File: config.mk
export PLATFORM = ihp-sg13g2
export DESIGN_NAME = cordic_vector
export DESIGN_NICKNAME = d
export VERILOG_FILES = /design/src/rtl/cordic_vector.sv
export SDC_FILE = /design/constraint.sdc
export NUM_CORES = 1
export LEC_CHECK = 0
export BUFFER_PORTS_ARGS = -buffer_cell sg13g2_buf_2
export CORE_MARGIN = 24
export CORE_UTILIZATION = 45
export CTS_BUF_LIST = sg13g2_buf_4 sg13g2_buf_8
export DETAILED_ROUTE_END_ITERATION = 16
export PLACE_DENSITY_LB_ADDON = 0.12
export SYNTH_ARGS = -nofsm -noshare
export SYNTH_HDL_FRONTEND = slang
export SYNTH_SLANG_ARGS = --single-unit
File: constraint.sdc
create_clock -name clk -period 8.4 [get_ports clk]
set_input_delay 0.84 -clock clk [delete_from_list [all_inputs] [get_ports clk]]
set_output_delay 0.84 -clock clk [all_outputs]
set_load 0.02 [all_outputs]
File: src/rtl/cordic_vector.sv
// +------------------------------------------------------------------------+
// | cordic_vector                                                          |
// | Iterative vectoring-mode CORDIC: (x, y) -> magnitude, atan2 in degrees |
// | Revision: 1.0                                                          |
// +------------------------------------------------------------------------+
`default_nettype none

module cordic_vector #(
  parameter int ITERS = 6,
  parameter int KINV  = 155
) (
  input  logic               clk,
  input  logic               rst,
  input  logic               start,
  input  logic signed [15:0] x_in,
  input  logic signed [15:0] y_in,
  output logic               busy,
  output logic               done,
  output logic signed [15:0] mag_out,
  output logic signed [15:0] angle_out
);

  typedef enum logic [1:0] {
    ST_IDLE  = 2'd0,
    ST_ITER  = 2'd1,
    ST_SCALE = 2'd2
  } state_t;

  localparam logic [2:0]         c_last  = 3'(ITERS - 1);
  localparam logic signed [9:0]  c_kinv  = 10'(KINV);
  localparam logic signed [17:0] c_z_180 = 18'sd46080;
  localparam logic signed [27:0] c_mag_max = 28'sd32767;

  // Elementary angles atan(2^-i), Q7.8 degrees
  localparam logic signed [17:0] c_atan [8] = '{
    18'sd11520, 18'sd6801, 18'sd3593, 18'sd1824,
    18'sd916,   18'sd458,  18'sd229,  18'sd115
  };

  state_t             r_state;
  logic signed [17:0] r_x;
  logic signed [17:0] r_y;
  logic signed [17:0] r_z;
  logic [2:0]         r_i;
  logic               r_zero;

  logic signed [17:0] w_x_ext;
  logic signed [17:0] w_y_ext;
  logic signed [17:0] w_dx;
  logic signed [17:0] w_dy;
  logic signed [27:0] w_prod;
  logic signed [27:0] w_scaled;

  assign w_x_ext  = {{2{x_in[15]}}, x_in};
  assign w_y_ext  = {{2{y_in[15]}}, y_in};
  assign w_dx     = r_x >>> r_i;
  assign w_dy     = r_y >>> r_i;
  assign w_prod   = 28'(r_x) * 28'(c_kinv);
  assign w_scaled = w_prod >>> 8;

  always_ff @(posedge clk or posedge rst) begin
    if (rst) begin
      r_state   <= ST_IDLE;
      r_x       <= '0;
      r_y       <= '0;
      r_z       <= '0;
      r_i       <= '0;
      r_zero    <= 1'b0;
      busy      <= 1'b0;
      done      <= 1'b0;
      mag_out   <= '0;
      angle_out <= '0;
    end else begin
      case (r_state)
        ST_IDLE: begin
          done <= 1'b0;
          if (start) begin
            r_zero  <= (x_in == 16'sd0) && (y_in == 16'sd0);
            r_i     <= '0;
            busy    <= 1'b1;
            r_state <= ST_ITER;
            // Left half-plane: rotate by 180 degrees so iterations converge
            if (x_in[15]) begin
              r_x <= -w_x_ext;
              r_y <= -w_y_ext;
              r_z <= y_in[15] ? -c_z_180 : c_z_180;
            end else begin
              r_x <= w_x_ext;
              r_y <= w_y_ext;
              r_z <= '0;
            end
          end
        end

        ST_ITER: begin
          if (!r_y[17]) begin
            r_x <= r_x + w_dy;
            r_y <= r_y - w_dx;
            r_z <= r_z + c_atan[r_i];
          end else begin
            r_x <= r_x - w_dy;
            r_y <= r_y + w_dx;
            r_z <= r_z - c_atan[r_i];
          end
          if (r_i == c_last) begin
            r_state <= ST_SCALE;
          end else begin
            r_i <= r_i + 3'd1;
          end
        end

        ST_SCALE: begin
          if (r_zero || w_scaled < 28'sd0) begin
            mag_out <= '0;
          end else if (w_scaled > c_mag_max) begin
            mag_out <= 16'sh7FFF;
          end else begin
            mag_out <= w_scaled[15:0];
          end
          angle_out <= r_zero ? 16'sd0 : r_z[16:1];
          done      <= 1'b1;
          busy      <= 1'b0;
          r_state   <= ST_IDLE;
        end

        default: begin
          r_state <= ST_IDLE;
          busy    <= 1'b0;
          done    <= 1'b0;
        end
      endcase
    end
  end

endmodule

`default_nettype wire

==> results of run 1 <==
-- tightest hold or removal path, stage by stage (launching register included) --
cell and delay, ps:
dfrbpq_1 180, nand2_1 30, nand2_1 40
-- worst paths after layout --
kind | to | slack [ps]
hold reg to reg | mag_out[0]$_DFFE_PP0P_ | 280
setup / recovery | r_x[17]$_DFFE_PP0P_ | 3840
max in group asynchronous | r_y[3]$_DFFE_PP0P_ | 6130
setup reg to reg | r_x[17]$_DFFE_PP0P_ | 3840
min in group asynchronous | mag_out[10]$_DFFE_PP0P_ | 970
hold / removal | mag_out[0]$_DFFE_PP0P_ | 280
-- state kept, by name (all words and copies together), names as in the netlist --
name,flops
mag_out,15
busy,1
r_i,3
r_y,18
r_zero,1
done,1
r_x,18
r_z,17
r_state,2
angle_out,16
-- layer usage --
layer	vias up	global-route usage (%)	wire, um
Metal3	289	15.0	26000
Metal4	0	0.0947	1620
Metal5	-	0	0
Metal1	7221	-	-
Metal2	6511	22.5	30200
-- cell usage after synthesis (all sizes together) --
cell    count  area [um2]
nand4      20         218
dfrbpq     92        4510
and2       56         510
nor2b      38         348
nand3      64         581
or2        26         236
xor2       54         784
mux2       56        1020
tielo       1        7.26
nor4       19         229
nor2      163        1190
a21oi     149        1370
o21ai     220        2000
nand2     210        1530
nand2b     70         635
nor3       63         586
buf       259        2640
xnor2     171        2480
inv        92         508
a221oi     59         856
a22oi      53         575
mux4       33        1260
nand3b     13         165
or4         2        29.0
or3        14         178
a21o       53         673
and3       15         191
and4       11         160
-- logic make-up (layout without fill, tap and decap cells) --
family	after synthesis	in the layout	share of synthesized area, %
compound gates	534	534	21.5
xor+xnor	225	225	12.8
buf+inv	351	374	12.4
flops	92	92	17.7
mux	89	89	8.94
other cells	1	1	0.0285
simple gates	784	784	26.6
-- per-stage QoR --
stage | setup slack (ps) | hold WS (ps)
final | 3840 | 279
after global routing | 3340 | 307
after CTS | 3930 | 284
after detailed placement | 3960 | 273
after global placement | 4100 | 269
after floorplan | 5280 | 283
-- cell type report --
| cell class | instances | area [um2] | area share [%] |
|---|---|---|---|
| multi-input cells | 1632 | 17800 | 70.5 |
| flip-flops and latches | 92 | 4510 | 17.8 |
| repair buffers | 261 | 2020 | 7.98 |
| inverters | 92 | 508 | 2.01 |
| clock buffers | 17 | 401 | 1.59 |
| clock inverters | 4 | 21.8 | 0.0862 |
| tie cells | 1 | 7.26 | 0.0287 |
==> metrics.csv, run 1 <==
metric,value,unit
result of the run,"finished, violations left",
failing checks,fanout limit,
Synthesis Warnings,1,
crit path kind,reg -> reg,
"Setup violations, final",0,
synthesized cell area,25500,um2
First DRT Iteration DRCs,801,
worst reg2reg startpoint,r_i[2]$_DFFE_PP0P_,
critical path depth,25,
HP Class,reg -> reg,
"Area growth, synth to finish",-0.784,%
n_diodes,0,
die footprint,81700,um2
Layout Skew,23.4,ps
CTS buffer count,17,
R2R cell count,25,
setup bufs post-CTS,0,
TNS Setup,0,ps
die height,286,um
Residual DRC,0,
Hold Crit Start,mag_out[0]$_DFFE_PP0P_,
final worst path period need,4560,ps
Worst-Skew Late Latency,250,ps
"final std cell area, no fill",25300,um2
first-pass GRT wire length,90500,um
WL per Instance,27.6,um
Routed WL,57900,um
CP startpoint,r_i[2]$_DFFE_PP0P_,
Worst path top cell family by delay,compound AO/OA/AOI/OAI gates,
Port Buf Inserts,67,
cell count of the worst hold path,2,
Final HPWL DP,46900,um
CP Launch Type,flop,
H-tree Lvls,4,
DP Cell Count,2078,
cell mode on critical path,buf_1,
Critical Path RT,8490,ps
Max Buffers Root-to-Sink,2,
initial core utilization,45.7,%
clock-pin transition on the worst setup and hold timing paths,40,ps
CTS tree,built,
max-cap violations,0,
most frequent cells in the layout,"o21ai_1, nand2_1, buf_1, xnor2_1, nor2_1",
Placer Congestion,0.507,
Crit path largest cell delay,260,ps
tap cells,0,
Fillers,3585,
antenna violations before repair,0,
Worst EP arrival,4650,ps
TritonRoute pass-1 iters,5,
CP max-delay cell,buf_1,
CORE AREA,55700,um2
placed cell areas,24800,um2
GRT overflow,0,
I/O pin count,69,
vias in the first global route,13900,
Resize count post-CTS,0,
period utilization,54.2,%
"Seq/Total Area, Yosys",17.7,%
worst slew pin tran,545,ps
distinct cell type count after synthesis,41,
Final nets,2132,
cts hold-fix bufs,0,
row count,62,
clock sinks,92,
GRT Util Overall,9.22,%
pin count of the biggest net entering global routing,17,
max-fanout violation count,1,
DRT antenna net count,0,
fin. max-slew vios,0,
RSZ-0062 raised after global routing,no,
Final Core Density,45.4,%
Final Instance Count excl. Fillers,2099,
CP endpoint kind,flop,
FMAX,0.219,GHz
#FFs+latches synth,92,
final hold violation count,0,
CP Max Fanout,8,
Vias per Instance,6.68,
Root Buffer Master,buf_8,
Post-Synthesis Cells,2076,
share of layout cells above drive strength 1,4.81,%
Post-Syn Nets,2111,
DR vias,14000,
CP bufs+invs,5,
Avg Inst Size Synth,12.3,um2
chip width,286,um
Slew headroom,78.3,%
"commonest non-fill, non-tap cell in the layout",o21ai_1,
Power of run 1 is left out: the tool's default activity adds up to more than one toggle a clock period on the data nets, which glitch-free logic cannot reach.
==> run 2, diff against run 1 <==
==> constraint.sdc (replaced) <==
create_clock -name clk -period 4.15 [get_ports clk]
set_input_delay 0.415 -clock clk [delete_from_list [all_inputs] [get_ports clk]]
set_output_delay 0.415 -clock clk [all_outputs]
set_load 0.02 [all_outputs]
==> run 2 against run 1 <==
The flow still finishes with violations (fanout limit). Non-clock buffer count up 15. Cell count up 0.71%. Critical path depth fell by 3. Critical endpoint is now r_y[17]$_DFFE_PP0P_. Global-route usage about the same. Sequential share of layout area down 0.091 points. Flip-flop and latch count is the same. Largest cell class unchanged. Maximum frequency increased by 20%.
==> metrics.csv, run 2 (same netlist as run 1, synthesis figures left out) <==
metric,value,unit
CP endpoint kind,flop,
Routed WL,58200,um
first-pass GRT wire length,91500,um
Critical Path RT,4260,ps
crit path kind,reg -> reg,
Hold Crit Start,mag_out[0]$_DFFE_PP0P_,
"Setup violations, final",0,
clock sinks,92,
vias in the first global route,13900,
fin. max-slew vios,0,
row count,62,
final worst path period need,3780,ps
initial core utilization,45.7,%
FMAX,0.264,GHz
cts hold-fix bufs,0,
TritonRoute pass-1 iters,4,
CORE AREA,55700,um2
Final nets,2147,
max-cap violations,0,
worst reg2reg startpoint,r_i[0]$_DFFE_PP0P_,
die height,286,um
Port Buf Inserts,67,
CP Max Fanout,8,
Vias per Instance,6.64,
CP cell instances,buf_2 > mux4_1 > buf_1 > and3_1 > o21ai_1 > nand4_1 > o21ai_1 > nand4_1 > nand3_1 > a21oi_2 > a22oi_1 > nand4_1 > and4_1 > a21o_1 > o21ai_1 > o21ai_1 > and2_2 > o21ai_1 > a21o_1 > o21ai_1 > xor2_1 > o21ai_1,
Fillers,3589,
failing checks,fanout limit,
CP Launch Type,flop,
final hold violation count,0,
max-fanout violation count,1,
result of the run,"finished, violations left",
die footprint,81700,um2
pin count of the biggest net entering global routing,17,
clock-pin transition on the worst setup and hold timing paths,40,ps
Worst-Skew Late Latency,250,ps
period utilization,91.1,%
CTS tree,built,
H-tree Lvls,4,
GRT overflow,0,
antenna violations before repair,0,
CTS buffer count,17,
largest registers,"r_x (18), r_y (18), r_z (17)",
"Area growth, synth to finish",-0.278,%
DRT antenna net count,0,
most frequent cells in the layout,"o21ai_1, nand2_1, buf_1, xnor2_1, nor2_1",
Worst EP arrival,3890,ps
GRT Util Overall,9.25,%
WL per Instance,27.5,um
Crit path largest cell delay,320,ps
share of layout cells above drive strength 1,5.16,%
Slew headroom,77.7,%
n_diodes,0,
DR vias,14000,
tap cells,0,
Placer Congestion,0.501,
worst slew pin tran,559,ps
RSZ-0062 raised after global routing,no,
CP max-delay cell,mux4_1,
Residual DRC,0,
Layout Skew,15.0,ps
"commonest non-fill, non-tap cell in the layout",o21ai_1,
TNS Setup,0,ps
Max Buffers Root-to-Sink,2,
Root Buffer Master,buf_8,
Final HPWL DP,47100,um
chip width,286,um
I/O pin count,69,
First DRT Iteration DRCs,713,
HP Class,reg -> reg,
CP startpoint,r_i[0]$_DFFE_PP0P_,
cell mode on critical path,o21ai_1,
==> run 2: cell types whose count changed in the layout (fill, tap and decap cells not counted), sizes merged <==
cell | before | now
buf | 278 | 293
==> run 2: area by class of cell <==
type	instances	area (um2)	area share (%)
Multi-Input combinational cell	1632	17800	70.1
Timing Repair Buffer	276	2140	8.45
Sequential cell	92	4510	17.8
Clock buffer	17	401	1.58
Clock inverter	4	21.8	0.0858
Tie cell	1	7.26	0.0286
Inverter	92	508	2.00
==> run 2: metrics by stage <==
| step | hold WS, ps | cell area (um2) | worst slack, ps | util, % | cells |
|---|---|---|---|---|---|
| after detailed placement | 273 | 24900 | 351 | 44.7 | 2083 |
| after floorplan | 283 | 25500 | 1030 | - | 2076 |
| final | 278 | 25400 | 368 | 45.6 | 2114 |
| after global routing | 298 | 25400 | 1.02 | 45.6 | 2114 |
| after CTS | 285 | 25300 | 357 | 45.4 | 2104 |
| after global placement | 269 | 24900 | 509 | 44.7 | 2083 |
==> run 2: worst paths after layout <==
check / end / slack, ps / cells past startpoint
max: r_y[17]$_DFFE_PP0P_ / 370 / 22
min: mag_out[0]$_DFFE_PP0P_ / 280 / 2
max reg2reg: r_y[17]$_DFFE_PP0P_ / 370 / 22
min reg2reg: mag_out[0]$_DFFE_PP0P_ / 280 / 2
max in group asynchronous: r_z[2]$_DFFE_PP0P_ / 2630 / 6
min in group asynchronous: angle_out[15]$_DFFE_PP0P_ / 560 / 2
==> run 2: per-layer routing <==
| metal | part of all wire, % | routed length, um | GRT usage, % |
|---|---|---|---|
| Metal5 | 0.015 | 9 | 0 |
| Metal4 | 2.5 | 1480 | 0.0368 |
| Metal3 | 45 | 26100 | 15.2 |
| Metal2 | 53 | 30600 | 22.5 |
==> run 2: worst max-delay path, delay by kind of cell, from the launching register on <==
family | cells | cell delay, ps
AOI/OAI and AO/OA | 11 | 1370
and+or+nand+nor | 7 | 1150
buffers and inverters | 2 | 400
muxes | 1 | 320
DFF | 1 | 280
xor gates and xnor gates | 1 | 110
==> run 2: repair_timing <==
item / CTS / global route
gates resized for setup: 0 / 0
setup buffers: 0 / 10
endpoints found under the setup margin: 0 / 3
Power of run 2 is left out for the same reason.
==> run 3, diff against run 2 <==
--- a/config.mk
+++ b/config.mk
@@ -7,8 +7,8 @@
 export LEC_CHECK = 0
 export BUFFER_PORTS_ARGS = -buffer_cell sg13g2_buf_2
 export CORE_MARGIN = 24
-export CORE_UTILIZATION = 45
-export CTS_BUF_LIST = sg13g2_buf_4 sg13g2_buf_8
+export CORE_UTILIZATION = 60
+export CTS_BUF_LIST = sg13g2_buf_8 sg13g2_buf_16
 export DETAILED_ROUTE_END_ITERATION = 16
 export PLACE_DENSITY_LB_ADDON = 0.12
 export SYNTH_ARGS = -nofsm -noshare
==> constraint.sdc (replaced) <==
create_clock -name clk -period 4.88 [get_ports clk]
set_input_delay 0.488 -clock clk [delete_from_list [all_inputs] [get_ports clk]]
set_output_delay 0.488 -clock clk [all_outputs]
set_load 0.02 [all_outputs]
==> run 3 against run 2 <==
The flow still finishes with violations (fanout limit). Die area shrank 21%. Sequential share of layout area shrank 0.15 points. Routed wire length shrank 5.0%. Highest routed layer unchanged.
==> metrics.csv, run 3 (same netlist as run 1, synthesis figures left out) <==
metric,value,unit
result of the run,"finished, violations left",
failing checks,fanout limit,
FMAX,0.246,GHz
vias in the first global route,13600,
RSZ-0062 raised after global routing,no,
GRT Util Overall,11.1,%
Routed WL,55300,um
"final std cell area, no fill",25600,um2
CP endpoint kind,flop,
Worst EP arrival,4230,ps
Resize count post-CTS,0,
die height,254,um
TNS Setup,0,ps
largest registers,"r_x (18), r_y (18), r_z (17)",
CP Launch Type,flop,
I/O pin count,69,
initial core utilization,61.7,%
chip width,254,um
antenna violations before repair,0,
"Setup violations, final",0,
HP Class,reg -> reg,
clock sinks,92,
crit path kind,reg -> reg,
Reg area,4510,um2
row count,53,
clock-pin transition on the worst setup and hold timing paths,30,ps
final worst path period need,4060,ps
Final nets,2131,
Placer Congestion,0.507,
pin count of the biggest net entering global routing,17,
tap cells,0,
die footprint,64500,um2
cell count of the worst hold path,2,
Slew headroom,79.0,%
worst slew pin tran,526,ps
DR vias,14300,
share of layout cells above drive strength 1,4.81,%
CTS buffer count,17,
Max Buffers Root-to-Sink,2,
R2R cell count,24,
max-cap violations,0,
most frequent cells in the layout,"o21ai_1, nand2_1, buf_1, xnor2_1, nor2_1",
cts hold-fix bufs,0,
CTS tree,built,
period utilization,83.1,%
Fillers,2375,
Critical Path RT,5050,ps
Worst-Skew Late Latency,310,ps
H-tree Lvls,4,
placed cell areas,24800,um2
max-fanout violation count,1,
fin. max-slew vios,0,
Setup WS pre-CTS,895,ps
"commonest non-fill, non-tap cell in the layout",o21ai_1,
Final HPWL DP,44600,um
GRT overflow,0,
multi-input logic area,17800,um2
Layout Skew,21.1,ps
WL per Instance,26.4,um
Port Buf Inserts,67,
CP Max Fanout,8,
Residual DRC,0,
CORE AREA,41300,um2
First DRT Iteration DRCs,1071,
Final Core Density,62.0,%
final hold violation count,0,
n_diodes,0,
first-pass GRT wire length,87500,um
TritonRoute pass-1 iters,5,
setup bufs post-CTS,0,
"Area growth, synth to finish",0.556,%
final worst slack,823,ps
Root Buffer Master,buf_8,
DRT antenna net count,0,
Vias per Instance,6.83,
## run 3: cell types whose count changed in the layout (fill, tap and decap cells not counted)
cell and change:
buf_1 -8, buf_16 +16, buf_2 -7, buf_4 -1, buf_8 -16
## run 3: worst max-delay path, cell delays in order (launching register included)
cell,delay (ps)
dfrbpq_1,250
buf_1,220
buf_1,220
buf_1,190
buf_1,220
mux4_1,180
mux2_1,160
or3_1,100
nand4_1,240
o21ai_1,200
nand4_1,190
a21oi_1,140
a21oi_2,70
a22oi_1,150
nand4_1,150
and4_1,150
a21o_1,150
o21ai_1,170
o21ai_1,90
and2_2,110
o21ai_1,180
a21o_1,160
o21ai_1,60
xor2_1,110
o21ai_1,80
## run 3: worst paths after layout
path	from	end	slack, ps
max reg2reg	r_i[2]$_DFFE_PP0P_	r_y[17]$_DFFE_PP0P_	820
min reg2reg	angle_out[10]$_DFFE_PP0P_	angle_out[10]$_DFFE_PP0P_	280
min	angle_out[10]$_DFFE_PP0P_	angle_out[10]$_DFFE_PP0P_	280
min in group asynchronous	rst	angle_out[15]$_DFFE_PP0P_	490
max	r_i[2]$_DFFE_PP0P_	r_y[17]$_DFFE_PP0P_	820
max in group asynchronous	rst	r_y[0]$_DFFE_PP0P_	3350
## run 3: through the flow
step,instances,hold WS (ps)
6_report,2098,281
5_1_grt,2098,300
4_1_cts,2098,286
3_5_place_dp,2077,279
3_3_place_gp,2077,273
2_1_floorplan,2076,283
## run 3: cell type report
type | count | share of cell area [%]
inverter | 92 | 1.98
timing repair buffer | 260 | 7.85
multi-input combinational | 1632 | 69.5
tie | 1 | 0.0284
sequential | 92 | 17.6
clock inverter | 4 | 0.0851
clock buffer | 17 | 2.93
## run 3: per-layer routing
layer,vias up,wire length [um],global-route usage [%]
Metal1,7215,-,-
Metal3,553,23700,17.1
Metal5,-,110,0.0426
Metal2,6560,28400,28.3
Metal4,6,3120,0.167
Power of run 3 is left out for the same reason.
